## src/rtl/mas_alu_v2_pkg.sv

```systemverilog
// Shared types for the multi-cycle add/sub/shift ALU: command codes, FSM states, flag bit positions.
// Latency: n/a (declarations only).
// Backpressure: n/a.
package mas_alu_v2_pkg;

  // Command encoding; codes 5..7 are illegal and flagged by the ALU.
  typedef enum logic [2:0] {
    CMD_ADD = 3'd0,
    CMD_SUB = 3'd1,
    CMD_SLL = 3'd2,
    CMD_SRL = 3'd3,
    CMD_SRA = 3'd4
  } type_mas_alu_cmd_v2;

  // Control FSM states.
  typedef enum logic [1:0] {
    ST_IDLE = 2'd0,
    ST_OPER = 2'd1,
    ST_DONE = 2'd2
  } type_mas_alu_state_v2;

  // Bit positions inside the {C,V,Z,N} flag vector.
  localparam int FLAG_C = 3;
  localparam int FLAG_V = 2;
  localparam int FLAG_Z = 1;
  localparam int FLAG_N = 0;

endpackage

```

## src/rtl/mas_alu_v2_shifter.sv

```systemverilog
// Iterative one-bit-per-cycle shifter: operand register, down-counter, last bit shifted out.
// Latency: k step cycles after load until cnt_zero.
// Backpressure: none; shifts only while step is high and the count is nonzero.
module mas_alu_v2_shifter
  import mas_alu_v2_pkg::*;
#(
  parameter int BLEN = 32
) (
  input  logic                     clk,
  input  logic                     rst_n,
  input  logic                     load,
  input  logic                     step,
  input  type_mas_alu_cmd_v2       cmd,
  input  logic [BLEN-1:0]          op_in,
  input  logic [$clog2(BLEN)-1:0]  amt,
  output logic [BLEN-1:0]          opr,
  output logic                     cnt_zero,
  output logic                     last_out
);

  localparam int KW = $clog2(BLEN);

  logic [KW-1:0] cnt;

  assign cnt_zero = (cnt == '0);

  // Load operand/count at accept, then shift by one and count down each step.
  always_ff @(posedge clk or negedge rst_n) begin
    if (!rst_n) begin
      opr      <= '0;
      cnt      <= '0;
      last_out <= 1'b0;
    end else if (load) begin
      opr      <= op_in;
      cnt      <= amt;
      last_out <= 1'b0;
    end else if (step && !cnt_zero) begin
      cnt <= cnt - KW'(1);
      case (cmd)
        CMD_SLL: begin
          last_out <= opr[BLEN-1];
          opr      <= {opr[BLEN-2:0], 1'b0};
        end
        CMD_SRL: begin
          last_out <= opr[0];
          opr      <= {1'b0, opr[BLEN-1:1]};
        end
        CMD_SRA: begin
          last_out <= opr[0];
          opr      <= {opr[BLEN-1], opr[BLEN-1:1]};
        end
        default: begin
          last_out <= last_out;
          opr      <= opr;
        end
      endcase
    end
  end

endmodule

```

## src/rtl/mas_alu_v2.sv

```systemverilog
// Multi-cycle ALU: single-cycle ADD/SUB (optional saturation), iterative SLL/SRL/SRA.
// Latency: 1+k edges from accept to ready (k=0 for ADD/SUB/illegal).
// Backpressure: req is only sampled in IDLE; requests while busy are dropped, not queued.
module mas_alu_v2
  import mas_alu_v2_pkg::*;
#(
  parameter int BLEN   = 32,
  parameter bit SAT_EN = 1'b0
) (
  input  logic               clk,
  input  logic               rst_n,
  input  logic               mas_alu_req,
  input  type_mas_alu_cmd_v2 mas_alu_cmd,
  input  logic [BLEN-1:0]    mas_alu_op1,
  input  logic [BLEN-1:0]    mas_alu_op2,
  output logic [BLEN-1:0]    mas_alu_res,
  output logic [3:0]         mas_alu_flags,
  output logic               mas_alu_err,
  output logic               mas_alu_ready,
  output logic               mas_alu_busy
);

  localparam int KW = $clog2(BLEN);
  localparam logic [BLEN-1:0] SMAX = {1'b0, {(BLEN-1){1'b1}}};
  localparam logic [BLEN-1:0] SMIN = {1'b1, {(BLEN-1){1'b0}}};

  type_mas_alu_state_v2 state_q, state_d;
  type_mas_alu_cmd_v2   cmd_q;
  logic [BLEN-1:0]      a_q, b_q;

  logic            accept, is_shift_in, is_shift_q, finish;
  logic [KW-1:0]   sh_amt;
  logic [BLEN-1:0] sh_opr;
  logic            sh_cnt_zero, sh_last;

  logic [BLEN-1:0] b_eff;
  logic            is_sub;
  logic [BLEN:0]   sum;
  logic            ovf;

  logic [BLEN-1:0] res_d;
  logic [3:0]      flags_d;
  logic            err_d;

  assign accept      = (state_q == ST_IDLE) && mas_alu_req;
  assign is_shift_in = (mas_alu_cmd == CMD_SLL) || (mas_alu_cmd == CMD_SRL) || (mas_alu_cmd == CMD_SRA);
  assign is_shift_q  = (cmd_q == CMD_SLL) || (cmd_q == CMD_SRL) || (cmd_q == CMD_SRA);
  // Non-shift commands enter with a zero count so they finish after one OPER cycle.
  assign sh_amt      = is_shift_in ? mas_alu_op2[KW-1:0] : '0;
  assign finish      = (state_q == ST_OPER) && (!is_shift_q || sh_cnt_zero);

  assign mas_alu_ready = (state_q == ST_DONE);
  assign mas_alu_busy  = (state_q != ST_IDLE);

  mas_alu_v2_shifter #(.BLEN(BLEN)) u_shifter (
    .clk      (clk),
    .rst_n    (rst_n),
    .load     (accept),
    .step     (state_q == ST_OPER),
    .cmd      (cmd_q),
    .op_in    (mas_alu_op1),
    .amt      (sh_amt),
    .opr      (sh_opr),
    .cnt_zero (sh_cnt_zero),
    .last_out (sh_last)
  );

  // State register.
  always_ff @(posedge clk or negedge rst_n) begin
    if (!rst_n) state_q <= ST_IDLE;
    else        state_q <= state_d;
  end

  // Next-state logic: IDLE -> OPER on accept, OPER -> DONE when finished, DONE -> IDLE always.
  always_comb begin
    state_d = state_q;
    case (state_q)
      ST_IDLE: if (mas_alu_req) state_d = ST_OPER;
      ST_OPER: if (finish)      state_d = ST_DONE;
      ST_DONE:                  state_d = ST_IDLE;
      default:                  state_d = ST_IDLE;
    endcase
  end

  // Latch the command and operands at accept.
  always_ff @(posedge clk or negedge rst_n) begin
    if (!rst_n) begin
      cmd_q <= CMD_ADD;
      a_q   <= '0;
      b_q   <= '0;
    end else if (accept) begin
      cmd_q <= mas_alu_cmd;
      a_q   <= mas_alu_op1;
      b_q   <= mas_alu_op2;
    end
  end

  // BLEN+1 bit add; SUB is op1 + ~op2 + 1 so carry-out means "no borrow".
  always_comb begin
    is_sub = (cmd_q == CMD_SUB);
    b_eff  = is_sub ? ~b_q : b_q;
    sum    = {1'b0, a_q} + {1'b0, b_eff} + {{BLEN{1'b0}}, is_sub};
    ovf    = (a_q[BLEN-1] == b_eff[BLEN-1]) && (sum[BLEN-1] != a_q[BLEN-1]);
  end

  // Result/flag selection for the completing command.
  always_comb begin
    res_d   = '0;
    flags_d = '0;
    err_d   = 1'b0;
    case (cmd_q)
      CMD_ADD, CMD_SUB: begin
        res_d           = sum[BLEN-1:0];
        flags_d[FLAG_C] = sum[BLEN];
        flags_d[FLAG_V] = ovf;
        // Overflow direction follows op1's sign (both effective operands share it).
        if (SAT_EN && ovf) res_d = a_q[BLEN-1] ? SMIN : SMAX;
      end
      CMD_SLL, CMD_SRL, CMD_SRA: begin
        res_d           = sh_opr;
        flags_d[FLAG_C] = sh_last;
      end
      default: err_d = 1'b1;
    endcase
    if (!err_d) begin
      flags_d[FLAG_Z] = (res_d == '0);
      flags_d[FLAG_N] = res_d[BLEN-1];
    end
  end

  // Output registers update only on completion and hold otherwise.
  always_ff @(posedge clk or negedge rst_n) begin
    if (!rst_n) begin
      mas_alu_res   <= '0;
      mas_alu_flags <= '0;
      mas_alu_err   <= 1'b0;
    end else if (finish) begin
      mas_alu_res   <= res_d;
      mas_alu_flags <= flags_d;
      mas_alu_err   <= err_d;
    end
  end

endmodule

```

## config.mk

```make
export PLATFORM = ihp-sg13g2
export DESIGN_NAME = mas_alu_v2
export DESIGN_NICKNAME = d
export VERILOG_FILES = /design/src/rtl/mas_alu_v2_pkg.sv /design/src/rtl/mas_alu_v2_shifter.sv /design/src/rtl/mas_alu_v2.sv
export SDC_FILE = /design/constraint.sdc
export NUM_CORES = 1
export LEC_CHECK = 0
export BUFFER_PORTS_ARGS = -buffer_cell sg13g2_buf_2
export CORE_UTILIZATION = 26
export CTS_BUF_LIST = sg13g2_buf_8
export CTS_CLUSTER_SIZE = 7
export DETAILED_ROUTE_END_ITERATION = 10
export PLACE_DENSITY = 0.47
export SLEW_MARGIN = 40
export SYNTH_ARGS = -nofsm -noshare
export SYNTH_HDL_FRONTEND = slang
export SYNTH_SLANG_ARGS = --single-unit
```

## constraint.sdc

```tcl
create_clock -name clk -period 4 [get_ports clk]
set_input_delay 0.8 -clock clk [delete_from_list [all_inputs] [get_ports clk]]
set_output_delay 0.8 -clock clk [all_outputs]
set_load 0.01 [all_outputs]
```

Yosys cells after proc, flatten, opt, wreduce, memory -nomap -nowiden:

Cells that the tools add are included.

* add/sub/neg operators: 3
* equal/unequal tests: 14
* multiplexer cells: 18
* bitwise logic cells: 1
* reductions and logical operators: 28

Operator list (number)
* $mux 32: 3
* $pmux 32 s3: 1
* $pmux 32 s2: 1
* $add 32x32->33: 1
* $add 33x1->33: 1
* $logic_not 32->1: 1
* $not 32->32: 1
* $mux 5: 3
* $eq 3x2->1 const B: 4
* $eq 3x3->1 const B: 2
* $mux 2: 3
* $ne 2x2->1 const B: 3
* $reduce_and 2->1: 3
* $reduce_bool 3->1: 2
* $logic_not 5->1: 1
* $logic_or 1x1->1: 5
* $reduce_or 5->1: 1
* $sub 5x1->5 const B: 1
* $logic_and 1x1->1: 4
* $mux 1: 4
* $pmux 1 s2: 2
* $pmux 2 s2: 1
* $reduce_bool 2->1: 2
* $reduce_bool 4->1: 1
* 11 further kinds: 13

* register bits: 144
* input port bits: 70
* output and inout port bits: 39
* word-level logic and storage cells: 75

Depth between registers and ports, before layout:

Gate-level depths: netlist (run 1).

* depth after elaboration: 8
* gate-level depth with buffers: 21
* gate-level depth less buffers: 14

By module:

From an unflattened synthesis (run 1), not the netlist that was laid out.

* cell total of the unflattened synthesis: 1493
* area total of the unflattened synthesis: 20639.4 µm²

By module, submodules not included
* mas_alu_v2: instances 1, cells each 1029, area each 14702.8 µm², sequential area each 5143.8 µm²
* mas_alu_v2_shifter: instances 1, cells each 464, area each 5936.6 µm², sequential area each 1861.6 µm²

Worst setup path before layout (run 1):

Ideal clock, no wire load.

* path kind: flip-flop to flip-flop
* from: reg cmd_q[1]
* to: reg mas_alu_flags[1]
* setup time: 0.128 ns
* arrival: 2.454 ns
* required time: 3.872 ns
* slack: 1.418 ns
* cell stages (with the launch flop): 22
* buffers on the path: 7
* period minus slack after synthesis: 2.582 ns
* path through: dfrbpq_1 buf_8 or2_1 buf_4 buf_4 buf_2 o21ai_1 nand4_1 o21ai_1 nand4_1 o21ai_1 buf_4 o21ai_1 buf_2 a21o_2 buf_8 a21oi_2 mux2_1 nor4_2 nand4_1 or4_1 o21ai_1

* cells in the longest elaborated chain, start to end: 7
* elaborated cells between the ends (all ways): 19
* those cells by class: 2 x add/sub; 4 x eq/ne; 3 x mux; 10 x reduce/logical

Ends and longest elaborated chain
* from (decl): RTL line mas_alu_v2.sv:28 `type_mas_alu_cmd_v2 cmd_q;`
* from (signal assigned): RTL line mas_alu_v2.sv:92 `cmd_q <= mas_alu_cmd;`
* $eq 3x1->1: RTL line mas_alu_v2.sv:100, mas_alu_v2.sv:111
* $mux 32: RTL line mas_alu_v2.sv:101 `b_eff = is_sub ? ~b_q : b_q;`
* $add 32x32->33: RTL line mas_alu_v2.sv:102 `sum = {1'b0, a_q} + {1'b0, b_eff} + {{BLEN{1'b0}}, is_sub};`
* $add 33x1->33: RTL line mas_alu_v2.sv:102
* $pmux 32 s2: RTL line mas_alu_v2.sv:111 `case (cmd_q)`
* $logic_not 32->1: RTL line mas_alu_v2.sv:126 `flags_d[FLAG_Z] = (res_d == '0);`
* $mux 2: RTL line mas_alu_v2.sv:125 `if (!err_d) begin`
* to (signal assigned): RTL line mas_alu_v2.sv:139 `mas_alu_flags <= flags_d;`
* to (decl): RTL line mas_alu_v2.sv:17 `output logic [3:0] mas_alu_flags,`

Parallel ways exist; a longest one is shown, timed or not.
A chain may end at the register's enable or synchronous reset.

Final worst setup path (run 1):

Ends and elaborated chain as after synthesis.

==> results of run 1 <==
==> per-layer routing <==
metal | wire, um | up-vias | global-route usage, %
Metal5 | 2 | - | 0
Metal4 | 1350 | 2 | 0
Metal3 | 24600 | 233 | 12.5
Metal2 | 26700 | 4866 | 17.4
Metal1 | - | 5186 | -
==> worst max-delay path: cells and delay by family (launching register included) <==
kind	cells	cell delay, ns
compound gates	7	1.65
mux	1	0.27
simple gates	6	0.93
buf+inv	2	0.44
flops	1	0.22
==> placed cells by master (no fill, tap or decap), types with 15 or more instances in the layout <==
cell / count
o21ai_1: 201
nand2_1: 160
dfrbpq_1: 143
buf_1: 129
buf_2: 112
inv_1: 84
nor2_1: 79
xnor2_1: 78
a21oi_1: 73
mux2_1: 61
a22oi_1: 59
buf_8: 49
nor3_1: 36
a221oi_1: 35
nand3_1: 35
and2_1: 29
nor2b_1: 28
nand2b_1: 25
xor2_1: 20
nand4_1: 18
nor4_1: 15
==> cell type report <==
class                      count  area share [%]
clock buffer                  49            5.47
timing repair buffer         241            9.24
inverter                      70            1.81
multi-input combinational   1022            49.9
sequential                   143            33.2
clock inverter                15           0.386
==> registers in the layout, indices dropped and copies added (netlist names) <==
register	flops
a_q	32
u_shifter.opr	32
state_q	2
cmd_q	3
mas_alu_res	31
u_shifter.cnt	5
mas_alu_err	1
mas_alu_flags	4
b_q	32
u_shifter.last_out	1
==> worst max path at each step <==
| stage | depth (start not counted) | slack (ns) | endpoint | start |
|---|---|---|---|---|
| 2_1_floorplan | 21 | 1.42 | mas_alu_flags[1]$_DFFE_PN0P_ | cmd_q[1]$_DFFE_PN0P_ |
| 3_3_place_gp | 17 | 0.44 | mas_alu_flags[1]$_DFFE_PN0P_ | cmd_q[1]$_DFFE_PN0P_ |
| 3_5_place_dp | 16 | 0.37 | mas_alu_flags[1]$_DFFE_PN0P_ | cmd_q[1]$_DFFE_PN0P_ |
| 4_1_cts | 16 | 0.39 | mas_alu_flags[1]$_DFFE_PN0P_ | cmd_q[1]$_DFFE_PN0P_ |
| 5_1_grt | 16 | 0.03 | mas_alu_flags[1]$_DFFE_PN0P_ | cmd_q[1]$_DFFE_PN0P_ |
| 6_report | 16 | 0.34 | mas_alu_flags[1]$_DFFE_PN0P_ | cmd_q[1]$_DFFE_PN0P_ |
==> kinds of logic after synthesis <==
family | Yosys count | share of synthesized area (%)
buffers and inverters | 202 | 7.60
flip-flops | 143 | 36.9
AND/OR/NAND/NOR | 481 | 22.1
AO/OA/AOI/OAI | 382 | 20.1
XOR/XNOR | 98 | 7.49
multiplexers | 61 | 5.83
==> per-stage QoR <==
stage	instances	hold WS (ns)	worst slack, ns	utilization [%]
6_report	1540	0.282	0.339	29.2
5_1_grt	1540	0.296	0.0342	29.2
4_1_cts	1540	0.283	0.387	29.2
3_5_place_dp	1476	0.276	0.371	27.5
3_3_place_gp	1476	0.274	0.441	27.5
2_1_floorplan	1367	0.270	1.42	-
==> results by group, run 1 <==
Route
  – Vias per cell: 6.68
  – Wire per inst: 34.2 um
  – Residual antenna-violating net count after detailed routing: 0
  – Drt drc: 0
  – Routed WL: 52600 um
  – Vias post-DR: 10300
  – First drt pass iteration count: 5
  – Starting DRT DRC Count: 610

Critical path
  – CP max stage delay: 0.44 ns
  – R2R Path Start: cmd_q[1]$_DFFE_PN0P_
  – CP Data Arrival Time: 3.85 ns
  – Worst-path maximum fanout: 8
  – CP Cell Sequence: nor2_1 > buf_1 > buf_1 > nand3_1 > o21ai_1 > nor4_1 > a221oi_1 > o21ai_1 > o21ai_1 > a21oi_1 > a221oi_1 > mux2_1 > nor4_1 > nand2b_1 > or4_1 > o21ai_1
  – Setup crit start kind: register
  – CP required: 4.19 ns
  – Crit Path Class: register to register
  – Crit end category: register
  – Reg2reg setup slack: 0.34 ns
  – CP max-delay cell: a221oi_1
  – Reg2Reg Depth: 16
  – Reg2reg end: mas_alu_flags[1]$_DFFE_PN0P_
  – Most used cell, CP: o21ai_1

Logic synthesis
  – Ys flop type: dfrbpq_1
  – Post-synthesis sequential area ratio: 36.9%
  – Top-area cell type share of the netlist area: 36.9%
  – Mapped Cells: 1367
  – Leading area contributor after synthesis: dfrbpq_1
  – Mapped Avg Cell Area: 13.9 um^2
  – Synth Register Bits: 143
  – Syn nets: 1437
  – Synth Warn #: 1
  – Top cells by area, synth: dfrbpq_1 (37%), o21ai_1 (9.6%), nand2_1 (6.1%)
  – Post-Syn Area: 0.0190 mm^2
  – Synth cell count leaders: o21ai_1 (201), nand2_1 (160), dfrbpq_1 (143)
  – Netlist cell types: 35
  – Count leader, synth: o21ai_1

Clock tree
  – TritonCTS Sinks: 143
  – Clock slew at reported path FFs: 0.03 ns
  – # Post-CTS Setup Buffers: 0
  – CTS Root Cell: buf_8
  – Skew-Pair Late Insertion Delay: 0.32 ns
  – Clock Tree Buf Depth: 3
  – Post-CTS Resized: 0
  – H-tree levels: 5
  – CTS tree: built
  – Hold_buf cts: 0
  – Inserted Clock Buffers: 49

GRT
  – Largest net degree at the start of global routing: 17
  – GRT overflow: 0
  – Initial antenna violation count: 0
  – GRT Overall Usage: 7.37%
  – Global-route wire length before repair: 78400 um
  – Vias in the first global route: 10600

Floorplanning
  – Core Region: 0.0724 mm^2
  – Row cnt: 71
  – Num ports: 109
  – Initial Utilization: 26.2%
  – Die Y: 305 um
  – Tap Cells: 0
  – Die ar.: 0.0932 mm^2
  – Width of the die: 305 um

Cells and area
  – Net count, final: 1597
  – Layout cell share with drive strength beyond 1: 11.0%
  – Fillers: 5005
  – Final instance area: 0.0211 mm^2
  – Flip-flop and latch area: 0.00701 mm^2
  – # diodes: 0
  – Layout Area Growth over Synthesis: 11.2%
  – Multi-input gate area: 0.0105 mm^2

Timing
  – Max Fclk: 273 MHz
  – Tcrit/Tclk final: 91.5%
  – Final Hold Violating Endpoints: 0
  – RSZ-0062 raised after global routing: no
  – Setup violators final: 0
  – Slew @ Worst Pin: 0.516 ns
  – Rel. slew slack: 79.4%
  – Fin crit period: 3.66 ns
  – Clock Skews: 0.00845 ns
  – Setup TNS: 0 ns
  – Max-fanout violation count: 1
  – Final Max Slew Viols: 0

Min path
  – Hold path start: mas_alu_res[27]$_DFFE_PN0P_
  – Hold path cells: 2
  – Worst hold-check path type: register to register
  – Worst hold endpoint: mas_alu_res[27]$_DFFE_PN0P_

Run status
  – Failing checks: max-fanout violations
  – Status: finished with violations

Job
  – Max Cap Viol: 0

Placement
  – Gpl congestion: 0.497
  – DP Wirelength: 42800 um
  – Dpl cell area: 0.0199 mm^2
  – IO buf count: 108
Power of run 1 is left out: the tool's default activity adds up to more than one toggle a clock period on the data nets, which glitch-free logic cannot reach.
==> inputs of run 2 (changes only) <==
--- a/config.mk
+++ b/config.mk
@@ -5,12 +5,13 @@
 export SDC_FILE = /design/constraint.sdc
 export NUM_CORES = 1
 export LEC_CHECK = 0
+export ABC_AREA = 1
 export BUFFER_PORTS_ARGS = -buffer_cell sg13g2_buf_2
 export CORE_UTILIZATION = 26
 export CTS_BUF_LIST = sg13g2_buf_8
 export CTS_CLUSTER_SIZE = 7
 export DETAILED_ROUTE_END_ITERATION = 10
-export PLACE_DENSITY = 0.47
+export PLACE_DENSITY = 0.48
 export SLEW_MARGIN = 40
 export SYNTH_ARGS = -nofsm -noshare
 export SYNTH_HDL_FRONTEND = slang
==> results by group, run 2 <==
Cells and area
  – Commonest non-fill, non-tap cell in the layout: nand2_1 (was o21ai_1)
  – Most frequent cells in the layout: nand2_1 (240), dfrbpq_1 (143), inv_1 (128) (was o21ai_1 (201), nand2_1 (160), dfrbpq_1 (143))
  – # diodes: 0 (unchanged)
  – Final instance area: 0.0174 mm^2 (was 0.0211 mm^2)
  – Top flop regs: a_q (32), b_q (32), u_shifter.opr (32) (unchanged)
  – Layout cell share with drive strength beyond 1: 14.4% (was 11.0%)
  – Fin util: 31.0% (was 29.2%)
  – Net count, final: 1332 (was 1597)
  – Fillers: 3832 (was 5005)
  – Layout Area Growth over Synthesis: 16.7% (was 11.2%)

Logic synthesis
  – Top cells by area, synth: dfrbpq_1 (47%), nand2_1 (12%), a21oi_1 (6.3%) (was dfrbpq_1 (37%), o21ai_1 (9.6%), nand2_1 (6.1%))
  – Post-Syn Area: 0.0149 mm^2 (was 0.0190 mm^2)
  – Ys flop type: dfrbpq_1 (unchanged)
  – Netlist cell types: 28 (was 35)
  – Mapped Avg Cell Area: 14.0 um^2 (was 13.9 um^2)
  – Synth cell count leaders: nand2_1 (240), dfrbpq_1 (143), nor2_1 (122) (was o21ai_1 (201), nand2_1 (160), dfrbpq_1 (143))
  – Post-synthesis sequential area ratio: 47.1% (was 36.9%)
  – Top-area cell type share of the netlist area: 47.1% (was 36.9%)
  – Leading area contributor after synthesis: dfrbpq_1 (unchanged)
  – Count leader, synth: nand2_1 (was o21ai_1)
  – Syn nets: 1136 (was 1437)
  – Synth Warn #: 1 (unchanged)
  – Mapped Cells: 1066 (was 1367)
  – Synth Register Bits: 143 (unchanged)

Placement
  – Gpl congestion: 0.496 (was 0.497)
  – IO buf count: 108 (unchanged)
  – Dpl cell area: 0.0161 mm^2 (was 0.0199 mm^2)
  – DP Wirelength: 29200 um (was 42800 um)

Timing
  – RSZ-0062 raised after global routing: no (unchanged)
  – Rel. slew slack: 72.6% (was 79.4%)
  – Setup violators final: 0 (unchanged)
  – Max Fclk: 284 MHz (was 273 MHz)
  – Fin crit period: 3.52 ns (was 3.66 ns)
  – Slew @ Worst Pin: 0.688 ns (was 0.516 ns)
  – Setup TNS: 0 ns (unchanged)
  – Tcrit/Tclk final: 88.0% (was 91.5%)
  – Max-fanout violation count: 1 (unchanged)
  – Hold Slack: 0.293 ns (was 0.282 ns)
  – Final Hold Violating Endpoints: 0 (unchanged)
  – Clock Skews: 0.00898 ns (was 0.00845 ns)
  – Final Max Slew Viols: 0 (unchanged)

Clock tree
  – # Post-CTS Setup Buffers: 0 (unchanged)
  – Clock Tree Buf Depth: 3 (unchanged)
  – CTS tree: built (unchanged)
  – Skew-Pair Late Insertion Delay: 0.31 ns (was 0.32 ns)
  – H-tree levels: 5 (unchanged)
  – TritonCTS Sinks: 143 (unchanged)
  – Hold_buf cts: 0 (unchanged)
  – Clock slew at reported path FFs: 0.03 ns (about the same)
  – Post-CTS Resized: 0 (unchanged)
  – Inserted Clock Buffers: 49 (unchanged)
  – CTS Root Cell: buf_8 (unchanged)

Critical path
  – CP Data Arrival Time: 3.71 ns (was 3.85 ns)
  – CP max stage delay: 0.25 ns (was 0.44 ns)
  – Setup crit start kind: register (unchanged)
  – Crit Path Class: register to register (unchanged)
  – Worst-path maximum fanout: 8 (unchanged)
  – CP required: 4.19 ns (about the same)
  – CP max-delay cell: nand4_1 (was a221oi_1)
  – Crit end category: register (unchanged)
  – Most used cell, CP: nand2_2 (was o21ai_1)

GRT
  – GRT Overall Usage: 6.29% (was 7.37%)
  – Global-route wire length before repair: 54500 um (was 78400 um)
  – Vias in the first global route: 8004 (was 10600)
  – Initial antenna violation count: 0 (unchanged)
  – GRT overflow: 0 (unchanged)
  – Largest net degree at the start of global routing: 17 (unchanged)

Floorplanning
  – Row cnt: 62 (was 71)
  – Tap Cells: 0 (unchanged)
  – Die ar.: 0.0752 mm^2 (was 0.0932 mm^2)
  – Core Region: 0.0559 mm^2 (was 0.0724 mm^2)
  – Num ports: 109 (unchanged)
  – Initial Utilization: 26.6% (was 26.2%)
  – Width of the die: 274 um (was 305 um)
  – Die Y: 274 um (was 305 um)

Job
  – Max Cap Viol: 0 (unchanged)

Route
  – First drt pass iteration count: 4 (was 5)
  – Wire per inst: 28.1 um (was 34.2 um)
  – Metal3 wire length: 19100 um (was 24600 um)
  – Vias per cell: 5.77 (was 6.68)
  – Drt drc: 0 (unchanged)
  – Vias post-DR: 7361 (was 10300)
  – Wl on Metal2: 16200 um (was 26700 um)
  – Residual antenna-violating net count after detailed routing: 0 (unchanged)
  – Routed WL: 35800 um (was 52600 um)
  – Routed wl Metal4: 458 um (was 1350 um)
  – Starting DRT DRC Count: 317 (was 610)

Run status
  – Status: finished with violations (unchanged)
  – Failing checks: max-fanout violations (unchanged)

Min path
  – Worst hold-check path type: register to register (unchanged)
## run 2: cell count changes in the layout (fill, tap and decap cells not counted), moves of 34 or more
| cell | delta |
|---|---|
| xnor2_1 | -47 |
| a22oi_1 | -46 |
| o21ai_1 | -128 |
| a221oi_1 | -34 |
| inv_1 | +44 |
| nor3_1 | -35 |
| buf_1 | -50 |
| nand2_1 | +80 |
| nor2_1 | +43 |
## run 2: layer usage
layer	part of all wire [%]	vias up	track usage [%]
Metal1	-	3943	-
Metal4	1.3	0	0.0792
Metal3	53	63	12.1
Metal5	0	-	0
Metal2	45	3355	13.0
## run 2: worst max-delay path: cells and delay by family (launching register included)
family / cells / cell delay, ns
AND/OR/NAND/NOR: 35 / 2.77
buffers and inverters: 2 / 0.26
flip-flops: 1 / 0.20
XOR/XNOR: 1 / 0.16
## run 2: final timing paths
check	start	endpoint	slack, ns	cells past startpoint
max in group asynchronous	rst_n	mas_alu_res[7]$_DFFE_PN0P_	2.36	5
min in group asynchronous	rst_n	u_shifter.opr[27]$_DFFE_PN0P_	0.75	1
min reg2reg	mas_alu_res[0]$_DFFE_PN0P_	mas_alu_res[0]$_DFFE_PN0P_	0.29	2
max reg2reg	cmd_q[1]$_DFFE_PN0P_	mas_alu_flags[1]$_DFFE_PN0P_	0.48	38
max	cmd_q[1]$_DFFE_PN0P_	mas_alu_flags[1]$_DFFE_PN0P_	0.48	38
min	mas_alu_res[0]$_DFFE_PN0P_	mas_alu_res[0]$_DFFE_PN0P_	0.29	2
## run 2: per-stage QoR
| stage | setup WS [ns] | instances |
|---|---|---|
| after global placement | 0.635 | 1211 |
| after detailed placement | 0.510 | 1211 |
| final | 0.482 | 1275 |
| after global routing | 0.0175 | 1275 |
| after CTS | 0.495 | 1275 |
| after floorplan | 1.20 | 1066 |
## run 2: area by class of cell
type,count,area (um^2),area share [%]
multi-input cells,768,6940,40.0
flip-flops and latches,143,7010,40.4
repair buffers,187,1550,8.95
clock buffers,49,1160,6.66
clock inverters,15,81.6,0.471
inverters,113,615,3.54
## run 2: logic make-up (layout without fill, tap and decap cells)
group / count (synthesis) / after routing / synth area share, %
multiplexers: 31 / 31 / 3.78
flip-flops: 143 / 143 / 47.1
AO/OA/AOI/OAI: 192 / 192 / 12.0
buffers and inverters: 155 / 364 / 6.25
AND/OR/NAND/NOR: 504 / 504 / 26.9
XOR/XNOR: 41 / 41 / 4.00
Power of run 2 is left out for the same reason.
==> inputs of run 3 (changes only) <==
--- a/config.mk
+++ b/config.mk
@@ -11,6 +11,7 @@
 export CTS_BUF_LIST = sg13g2_buf_8
 export CTS_CLUSTER_SIZE = 7
 export DETAILED_ROUTE_END_ITERATION = 10
+export MAX_ROUTING_LAYER = Metal4
 export PLACE_DENSITY = 0.48
 export SLEW_MARGIN = 40
 export SYNTH_ARGS = -nofsm -noshare
==> results by group, run 3 (synthesis gave the netlist of run 2 again) <==
Route
  – Vias per cell: 5.79 (was 5.77)
  – Residual antenna-violating net count after detailed routing: 0 (unchanged)
  – Wire per inst: 28.1 um (about the same)
  – First drt pass iteration count: 4 (unchanged)
  – Metal3 wire length: 19100 um (about the same)
  – Starting DRT DRC Count: 276 (was 317)
  – Routed WL: 35800 um (about the same)
  – Vias post-DR: 7383 (was 7361)
  – Routed wl Metal4: 619 um (was 458 um)
  – Drt drc: 0 (unchanged)
  – Wl on Metal2: 16200 um (about the same)

Clock tree
  – Inserted Clock Buffers: 49 (unchanged)
  – Clock Tree Buf Depth: 3 (unchanged)
  – TritonCTS Sinks: 143 (unchanged)
  – Skew-Pair Late Insertion Delay: 0.31 ns (about the same)
  – Clock slew at reported path FFs: 0.03 ns (about the same)
  – H-tree levels: 5 (unchanged)
  – CTS tree: built (unchanged)
  – Post-CTS Resized: 0 (unchanged)
  – # Post-CTS Setup Buffers: 0 (unchanged)
  – Hold_buf cts: 0 (unchanged)
  – CTS Root Cell: buf_8 (unchanged)

GRT
  – Global-route wire length before repair: 54700 um (was 54500 um)
  – GRT overflow: 0 (unchanged)
  – Initial antenna violation count: 0 (unchanged)
  – Vias in the first global route: 8052 (was 8004)
  – Largest net degree at the start of global routing: 17 (unchanged)
  – GRT Overall Usage: 8.70% (was 6.29%)

Placement
  – Placed Cells: 1211 (unchanged)
  – Gpl congestion: 0.612 (was 0.496)
  – IO buf count: 108 (unchanged)
  – DP Wirelength: 29200 um (unchanged)

Floorplanning
  – Die ar.: 0.0752 mm^2 (unchanged)
  – Initial Utilization: 26.6% (unchanged)
  – Num ports: 109 (unchanged)
  – Die Y: 274 um (unchanged)
  – Width of the die: 274 um (unchanged)
  – Row cnt: 62 (unchanged)
  – Tap Cells: 0 (unchanged)
  – Core Region: 0.0559 mm^2 (unchanged)

Job
  – Max Cap Viol: 0 (unchanged)

Cells and area
  – # diodes: 0 (unchanged)
  – Post-Layout Cell Count: 1275 (unchanged)
  – Layout cell share with drive strength beyond 1: 14.4% (unchanged)
  – Layout Area Growth over Synthesis: 16.7% (unchanged)
  – Net count, final: 1332 (unchanged)
  – Commonest non-fill, non-tap cell in the layout: nand2_1 (unchanged)
  – Most frequent cells in the layout: nand2_1 (240), dfrbpq_1 (143), inv_1 (128) (unchanged)
  – Top flop regs: a_q (32), b_q (32), u_shifter.opr (32) (unchanged)

Min path
  – Worst hold endpoint: mas_alu_res[0]$_DFFE_PN0P_ (unchanged)
  – Hold path start: mas_alu_res[0]$_DFFE_PN0P_ (unchanged)
  – Hold path cells: 2 (unchanged)
  – Worst hold-check path type: register to register (unchanged)

Timing
  – Setup violators final: 0 (unchanged)
  – Fin crit period: 3.54 ns (was 3.52 ns)
  – Final Max Slew Viols: 0 (unchanged)
  – Clock Skews: 0.00813 ns (was 0.00898 ns)
  – Max-fanout violation count: 1 (unchanged)
  – RSZ-0062 raised after global routing: no (unchanged)
  – Hold Slack: 0.294 ns (was 0.293 ns)
  – Rel. slew slack: 74.8% (was 72.6%)
  – Slew @ Worst Pin: 0.632 ns (was 0.688 ns)
  – Setup TNS: 0 ns (unchanged)
  – Tcrit/Tclk final: 88.4% (was 88.0%)
  – Max Fclk: 283 MHz (was 284 MHz)
  – Final Hold Violating Endpoints: 0 (unchanged)

Critical path
  – CP Data Arrival Time: 3.72 ns (was 3.71 ns)
  – Worst-path maximum fanout: 8 (unchanged)
  – Reg2Reg Depth: 38 (unchanged)
  – Reg2reg setup slack: 0.46 ns (was 0.48 ns)
  – CP max stage delay: 0.25 ns (about the same)
  – R2R Path Start: cmd_q[1]$_DFFE_PN0P_ (unchanged)
  – CP required: 4.19 ns (about the same)
  – Crit Path Class: register to register (unchanged)
  – CP max-delay cell: nand4_1 (unchanged)
  – Most used cell, CP: nand2_2 (unchanged)
  – Reg2reg end: mas_alu_flags[1]$_DFFE_PN0P_ (unchanged)
  – Setup crit start kind: register (unchanged)
  – Crit end category: register (unchanged)

Run status
  – Failing checks: max-fanout violations (unchanged)
  – Status: finished with violations (unchanged)
run 3: cell counts in the layout (fill, tap and decap cells not counted):
No cell type changed its count.
run 3: worst max path at each step:
stage	start	to	slack [ns]
after global placement	cmd_q[1]$_DFFE_PN0P_	mas_alu_flags[1]$_DFFE_PN0P_	0.64
final	cmd_q[1]$_DFFE_PN0P_	mas_alu_flags[1]$_DFFE_PN0P_	0.46
after floorplan	cmd_q[1]$_DFFE_PN0P_	mas_alu_flags[1]$_DFFE_PN0P_	1.20
after detailed placement	cmd_q[1]$_DFFE_PN0P_	mas_alu_flags[1]$_DFFE_PN0P_	0.51
after CTS	cmd_q[1]$_DFFE_PN0P_	mas_alu_flags[1]$_DFFE_PN0P_	0.49
after global routing	cmd_q[1]$_DFFE_PN0P_	mas_alu_flags[1]$_DFFE_PN0P_	0.02
run 3: layout make-up:
cell class                      instances  area [um^2]
Fill cell                            3832        38600
Sequential cell                       143         7010
Multi-Input combinational cell        768         6940
Timing Repair Buffer                  187         1550
Clock buffer                           49         1160
Inverter                              113          615
Clock inverter                         15         81.6
run 3: worst max-delay path: cells and delay by family, from the launching register on:
family                 cells  cell delay (ns)
AND/OR/NAND/NOR           35             2.77
flip-flops                 1             0.20
buffers and inverters      2             0.26
XOR/XNOR                   1             0.16
run 3: per-layer routing:
layer	vias to the layer above	GRT usage (%)	share of wire (%)
Metal1	3949	-	-
Metal2	3364	12.9	45
Metal3	70	12.1	53
Metal4	0	0.221	1.7
Metal5	-	-	0
run 3: metrics by stage:
step,util [%],setup slack (ns),area [um^2]
2_1_floorplan,-,1.20,14900
3_3_place_gp,28.8,0.635,16100
3_5_place_dp,28.8,0.510,16100
4_1_cts,31.0,0.495,17400
5_1_grt,31.0,0.0174,17400
6_report,31.0,0.464,17400
Power of run 3 is left out for the same reason.
